### src/rtl/l1i_miss_handler.sv
// rtl/l1i_miss_handler.sv - L1I miss handler: fetches the missed line and its successor, then updates the cache
module l1i_miss_handler #(
  parameter int fetchingAddressWidth    = 64,
  parameter int cacheLineWidth          = 512,
  parameter int offsetWidth             = 6,
  parameter int PidSize                 = 20,
  parameter int TidSize                 = 16,
  parameter int instructionCounterWidth = 64
) (
  input  logic                               clock_i,
  input  logic                               reset_i,
  input  logic                               cacheMiss_i,
  input  logic [fetchingAddressWidth-1:0]    missedAddress_i,
  input  logic [instructionCounterWidth-1:0] missedInstMajorId_i,
  input  logic [PidSize-1:0]                 missedPid_i,
  input  logic [TidSize-1:0]                 missedTid_i,
  output logic                               busy_o,
  output logic                               droppedMiss_o,
  output logic                               memReq_o,
  output logic [fetchingAddressWidth-1:0]    memReqAddress_o,
  input  logic                               memReqReady_i,
  input  logic                               memRespValid_i,
  input  logic [0:cacheLineWidth-1]          memRespData_i,
  output logic                               cacheUpdate_o,
  output logic [fetchingAddressWidth-1:0]    cacheUpdateAddress_o,
  output logic [0:cacheLineWidth-1]          cacheUpdateLine1_o,
  output logic [0:cacheLineWidth-1]          cacheUpdateLine2_o,
  output logic [PidSize-1:0]                 cacheUpdatePid_o,
  output logic [TidSize-1:0]                 cacheUpdateTid_o,
  output logic [instructionCounterWidth-1:0] cacheUpdateInstMajorId_o
);
  localparam int AW = fetchingAddressWidth;
  localparam logic [AW-1:0] LineStride = AW'(1) << offsetWidth;

  typedef enum logic [2:0] {IDLE, REQ1, WAIT1, REQ2, WAIT2, UPDATE} state_t;

  state_t                               state_q, state_d;
  logic                                 capture_d;
  logic                                 dropped_q, dropped_d;
  logic [AW-1:0]                        addr_q, base_q;
  logic [PidSize-1:0]                   pid_q;
  logic [TidSize-1:0]                   tid_q;
  logic [instructionCounterWidth-1:0]   id_q;
  logic [0:cacheLineWidth-1]            line1_q;
  logic [AW-1:0]                        upd_addr_q;
  logic [0:cacheLineWidth-1]            upd_line1_q, upd_line2_q;
  logic [PidSize-1:0]                   upd_pid_q;
  logic [TidSize-1:0]                   upd_tid_q;
  logic [instructionCounterWidth-1:0]   upd_id_q;
  logic                                 same_line;

  always_ff @(posedge clock_i or posedge reset_i) begin
    if (reset_i) state_q <= IDLE;
    else         state_q <= state_d;
  end

  always_comb begin
    state_d   = state_q;
    capture_d = 1'b0;
    case (state_q)
      IDLE:   if (cacheMiss_i) begin
                state_d   = REQ1;
                capture_d = 1'b1;
              end
      REQ1:   if (memReqReady_i)  state_d = WAIT1;
      WAIT1:  if (memRespValid_i) state_d = REQ2;
      REQ2:   if (memReqReady_i)  state_d = WAIT2;
      WAIT2:  if (memRespValid_i) state_d = UPDATE;
      UPDATE: state_d = IDLE;
      default: state_d = IDLE;
    endcase
  end

  // A miss to the line already in flight (same owner) is absorbed; anything else is rejected.
  assign same_line = (missedAddress_i[AW-1:offsetWidth] == base_q[AW-1:offsetWidth]) &&
                     (missedPid_i == pid_q);
  assign dropped_d = busy_o && cacheMiss_i && !same_line;

  always_ff @(posedge clock_i or posedge reset_i) begin
    if (reset_i) begin
      dropped_q   <= 1'b0;
      addr_q      <= '0;
      base_q      <= '0;
      pid_q       <= '0;
      tid_q       <= '0;
      id_q        <= '0;
      line1_q     <= '0;
      upd_addr_q  <= '0;
      upd_line1_q <= '0;
      upd_line2_q <= '0;
      upd_pid_q   <= '0;
      upd_tid_q   <= '0;
      upd_id_q    <= '0;
    end else begin
      dropped_q <= dropped_d;
      if (capture_d) begin
        addr_q <= missedAddress_i;
        base_q <= {missedAddress_i[AW-1:offsetWidth], {offsetWidth{1'b0}}};
        pid_q  <= missedPid_i;
        tid_q  <= missedTid_i;
        id_q   <= missedInstMajorId_i;
      end
      if (state_q == WAIT1 && memRespValid_i) line1_q <= memRespData_i;
      // Update fields load only on entry to UPDATE so they hold between strobes.
      if (state_q == WAIT2 && memRespValid_i) begin
        upd_addr_q  <= addr_q;
        upd_line1_q <= line1_q;
        upd_line2_q <= memRespData_i;
        upd_pid_q   <= pid_q;
        upd_tid_q   <= tid_q;
        upd_id_q    <= id_q;
      end
    end
  end

  assign busy_o                   = (state_q != IDLE);
  assign memReq_o                 = (state_q == REQ1) || (state_q == REQ2);
  assign memReqAddress_o          = (state_q == REQ2) ? base_q + LineStride : base_q;
  assign droppedMiss_o            = dropped_q;
  assign cacheUpdate_o            = (state_q == UPDATE);
  assign cacheUpdateAddress_o     = upd_addr_q;
  assign cacheUpdateLine1_o       = upd_line1_q;
  assign cacheUpdateLine2_o       = upd_line2_q;
  assign cacheUpdatePid_o         = upd_pid_q;
  assign cacheUpdateTid_o         = upd_tid_q;
  assign cacheUpdateInstMajorId_o = upd_id_q;
endmodule

### config.mk
export PLATFORM = ihp-sg13g2
export DESIGN_NAME = l1i_miss_handler
export DESIGN_NICKNAME = d
export VERILOG_FILES = /design/src/rtl/l1i_miss_handler.sv
export SDC_FILE = /design/constraint.sdc
export NUM_CORES = 2
export LEC_CHECK = 0
export ABC_AREA = 1
export BUFFER_PORTS_ARGS = -buffer_cell sg13g2_buf_2
export CAP_MARGIN = 30
export CELL_PAD_IN_SITES_DETAIL_PLACEMENT = 0
export CELL_PAD_IN_SITES_GLOBAL_PLACEMENT = 1
export CORE_AREA = 24 24 643 646
export CTS_CLUSTER_DIAMETER = 50
export DETAILED_ROUTE_END_ITERATION = 7
export DIE_AREA = 0 0 667 670
export GPL_TIMING_DRIVEN = 0
export PLACE_DENSITY = 0.73
export SLEW_MARGIN = 20
export SYNTH_ARGS = -nofsm -noshare
export SYNTH_HDL_FRONTEND = slang
export SYNTH_SLANG_ARGS = --single-unit
### constraint.sdc
create_clock -name clock_i -period 73.9 [get_ports clock_i]
set_input_delay 14.78 -clock clock_i [delete_from_list [all_inputs] [get_ports clock_i]]
set_output_delay 14.78 -clock clock_i [all_outputs]
set_load 0.005 [all_outputs]
==> impl_metrics.csv <==
group,metric,value,unit
clocking,numCtsBuffers,396,
grt,grt_pass1_vias,63340,
route,dr_wl_metal4,29.57,mm
route,route.detailed.drc,0,
grt,grt_pass1_wl,679.2,mm
power_and_ir_drop,seq_power_share,0.501,
placement,numPlacedInstances,9126,
grt,grt.metal3_usage,0.2415,
grt,top_usage_layer,"Metal2",
clocking,clkSinkCount,1868,
timing,drv_slew,0,
timing,maxSlewHeadroom,0.7332,
timing,worst_slew_pin_slew,669.1,ps
synth,ys.warnings.count,1,
placement,gp_congestion,0.6799,
clocking,ctsResizeCount,0,
route,num_vias,63860,
worst_setup_path,slowest_stage,"nand4_1",
clocking,clock_path_buffers,4,
layout,finish.utilization,0.4643,
layout,final_cells,9761,
timing,setup_viol,0,
worst_setup_path,crit_type,"reg2out",
route,wl_metal2,248.1,mm
synth,ys_seq_area_frac,0.6855,
clocking,clk_latency,470,ps
route,wirelength,524.6,mm
power_and_ir_drop,power_frac_comb,0.204,
die,tap_cells,0,
worst_setup_path,end_kind,"output port",
route,drtAntennaViolNets,0,
worst_setup_path,startpoint_type,"flop",
synth,netlist_area,133500,µm²
grt,grtUsageTotal,0.1445,
route,wl_per_cell,53.74,µm
timing,finalCriticalPeriod,17370,ps
timing,hold_viol_final,0,
power_and_ir_drop,p_switching,1.073,mW
power_and_ir_drop,ir_worst_vdd,0.5161,mV
placement,preCtsSetupSlack,56340,ps
grt,grt_use_metal4,0.01092,
grt,antenna_found_initial,130,
flow_run,max-cap-violations,0,
die,io-pin-count,1937,
die,die_h,670,µm
synth,yosysUniqueCellTypes,32,
die,die-area,446900,µm²
worst_setup_path,cpPeakStageDelay,280,ps
worst_setup_path,cp.required,59120,ps
power_and_ir_drop,p_clk_frac,0.295,
synth,syn_avg_cell_area,20.44,µm²
timing,rsz0062_at_grt,"no",
worst_setup_path,path_cells,"buf_1 > inv_1 > nor3_1 > nand4_1 > nor2_2 > nand3_1 > buf_4 > nor2_2 > nand4_1 > nor2_2 > nand2_1 > a22oi_1 > buf_2",
power_and_ir_drop,powerDensity,24.36,nW/µm²
grt,use_metal2,0.3309,
placement,hpwlAfterDp,444.6,mm
power_and_ir_drop,p_sw_frac,0.2488,
status,status,"complete, but fails checks",
timing,fin_crit_sh,0.2351,
power_and_ir_drop,total_leakage_power,14160,nW
clocking,clk_pin_slew,20,ps
worst_setup_path,cp_top_family,"simple AND/OR/NAND/NOR gates",
grt,grt_overflow,0,
worst_setup_path,arrival,2590,ps
layout,drive_above_1_share,0.2581,
die,initial_core_util,0.3502,
status,violations,"max-fanout violations",
worst_setup_path,cpMostUsedCell,"nor2_2",
min_path,min_path_type,"reg2reg",
timing,setup_ws,56530,ps
timing,fmax,57.56,MHz
route,wl_metal3,243.1,mm
placement,io_buffers,1930,
layout,fin_nets,10210,
timing,whs,283.8,ps
clocking,htree_num_levels,6,
clocking,hold_buffers,0,
clocking,cts_tree,"built",
route,vias_per_cell,6.542,
die,core_area,381200,µm²
timing,setup_tns,0,ps
power_and_ir_drop,internal_power,3.226,mW
synth,synth_cells,6532,
grt,grt_max_degree,17,
worst_setup_path,worst-path-buf-inv,4,
worst_setup_path,cp_max_fo,5,
timing,worst_clock_skew,12.41,ps
route,firstDrtPassIters,7,
layout,area_delta_synth_final,32.61,%
clocking,cts_root_buf,"buf_16",
clocking,post-cts-setup-buffers,0,
timing,drv_fanout,2,
route,drtIter0Drc,5316,
die,die_w,667,µm
layout,nFillCells,21740,
synth,ys_seq_elements,1868,
die,rows,163,
## worst reg2reg max path, stage by stage, from the launching register on
cell      delay [ps]
dfrbpq_1         180
buf_8             80
nor2_1            40
nand2_1           70
inv_1             40
nand2_1           40
buf_1            420
buf_1            440
buf_1            310
buf_1            410
buf_1            270
buf_1            290
o21ai_1          110
## flip-flops by register name (all words and copies together) (netlist names)
signal and count:
line1_q 512, state_q 3, cacheUpdateAddress_o 64, cacheUpdateLine2_o 512, cacheUpdateLine1_o 512, id_q 64, cacheUpdateInstMajorId_o 64, tid_q 16
droppedMiss_o 1, pid_q 20, addr_q 64, cacheUpdateTid_o 16, cacheUpdatePid_o 20
## cells in the mapped netlist
| cell | count | share of area |
|---|---|---|
| dfrbpq_1 | 1868 | 0.69 |
| nand2_1 | 1261 | 0.069 |
| o21ai_1 | 1219 | 0.083 |
| inv_1 | 729 | 0.030 |
| mux2_1 | 537 | 0.073 |
| buf_1 | 411 | 0.022 |
| nor2_1 | 149 | 0.0081 |
| a21oi_1 | 122 | 0.0083 |
| xnor2_1 | 50 | 0.0054 |
| a22oi_1 | 37 | 0.0030 |
| nand4_1 | 29 | 0.0024 |
| nor3_1 | 25 | 0.0017 |
| xor2_1 | 25 | 0.0027 |
| nor4_1 | 13 | 0.0011 |
| nand3_1 | 10 | 0.00068 |
| buf_2 | 7 | 0.00048 |
| nor3_2 | 7 | 0.00086 |
| and2_1 | 6 | 0.00041 |
| a221oi_1 | 4 | 0.00043 |
| nand2b_1 | 4 | 0.00027 |
| buf_4 | 3 | 0.00033 |
| buf_8 | 3 | 0.00053 |
| nor2_2 | 3 | 0.00024 |
| nor4_2 | 2 | 0.00033 |
| a21o_1 | 1 | 0.000095 |
| and3_1 | 1 | 0.000095 |
| inv_8 | 1 | 0.00014 |
| nand3b_1 | 1 | 0.000095 |
| nor2b_1 | 1 | 0.000068 |
| nor2b_2 | 1 | 0.000095 |
| or4_1 | 1 | 0.00011 |
| tielo | 1 | 0.000054 |
## path summary, 6_finish.rpt
path,start,endpoint,slack (ps),cells after the start
worst min register to register,cacheUpdateLine2_o[349],cacheUpdateLine2_o[349],280,2
worst max register to register,state_q[2],line1_q[470],71080,12
worst min-delay path,cacheUpdateLine2_o[349],cacheUpdateLine2_o[349],280,2
max in group asynchronous,reset_i,line1_q[213],57330,9
min in group asynchronous,reset_i,cacheUpdateTid_o[15],15450,5
worst max-delay path,addr_q[20],memReqAddress_o[53],56530,13
## routing by layer
metal | part of all wire | up-vias
Metal1 | - | 29070
Metal2 | 0.47 | 31830
Metal3 | 0.46 | 2742
Metal4 | 0.056 | 215
Metal5 | 0.0073 | -
## power groups by stage
stage | logic [mW] | registers [mW] | clock network (mW)
2_1_floorplan | 0.323 | 2.32 | 0
3_3_place_gp | 0.835 | 2.43 | 0
3_5_place_dp | 0.867 | 2.16 | 0
4_1_cts | 0.872 | 2.16 | 1.26
5_1_grt | 0.941 | 2.19 | 1.30
6_report | 0.878 | 2.16 | 1.27
## cell usage in the layout, fill, tap and decap left out
| master | synthesis | layout |
|---|---|---|
| buf_2 | 7 | 1937 |
| dfrbpq_1 | 1868 | 1868 |
| nand2_1 | 1261 | 1261 |
| o21ai_1 | 1219 | 1219 |
| buf_1 | 411 | 1070 |
| inv_1 | 729 | 783 |
| mux2_1 | 537 | 537 |
| buf_16 | 0 | 420 |
| nor2_1 | 149 | 149 |
| a21oi_1 | 122 | 122 |
| inv_2 | 0 | 70 |
| xnor2_1 | 50 | 50 |
| buf_8 | 3 | 42 |
| a22oi_1 | 37 | 37 |
| nand4_1 | 29 | 29 |
| inv_4 | 0 | 27 |
| antennanp | 0 | 25 |
| nor3_1 | 25 | 25 |
| xor2_1 | 25 | 25 |
| nor4_1 | 13 | 13 |
| nand3_1 | 10 | 10 |
| nor3_2 | 7 | 7 |
| and2_1 | 6 | 6 |
| tielo | 1 | 6 |
| nand2b_1 | 4 | 4 |
| a221oi_1 | 4 | 4 |
| buf_4 | 3 | 3 |
| nor2_2 | 3 | 3 |
| nor4_2 | 2 | 2 |
| inv_8 | 1 | 1 |
| and3_1 | 1 | 1 |
| nor2b_2 | 1 | 1 |
| nor2b_1 | 1 | 1 |
| or4_1 | 1 | 1 |
| nand3b_1 | 1 | 1 |
| a21o_1 | 1 | 1 |
## logic make-up (layout without fill, tap and decap cells)
logic type | Yosys count | count (layout) | share of synthesized area
buffers and inverters | 1154 | 4353 | 0.05354
and+or+nand+nor | 1514 | 1514 | 0.08503
xor gates and xnor gates | 75 | 75 | 0.008155
muxes | 537 | 537 | 0.07299
other | 1 | 31 | 0.00005437
AOI/OAI and AO/OA | 1383 | 1383 | 0.09467
DFF | 1868 | 1868 | 0.6855
## through the flow
step / power, mW / area [µm²]
2_1_floorplan: 2.647 / 133500
3_3_place_gp: 3.261 / 151000
3_5_place_dp: 3.030 / 155800
4_1_cts: 4.286 / 176900
5_1_grt: 4.429 / 177000
6_report: 4.313 / 177000
## cell type report
class | instances | area (µm²) | share of cell area
multi-input combinational | 3509 | 34820 | 0.1967
inverter | 730 | 3986 | 0.02252
clock buffer | 459 | 19970 | 0.1128
tie | 6 | 43.55 | 0.0002460
buffer | 424 | 3161 | 0.01786
antenna | 25 | 136.1 | 0.0007687
clock inverter | 151 | 1096 | 0.006191
sequential | 1868 | 91510 | 0.5170
timing repair buffer | 2589 | 22290 | 0.1259
Note: power is estimated with default switching activity, not from simulation.
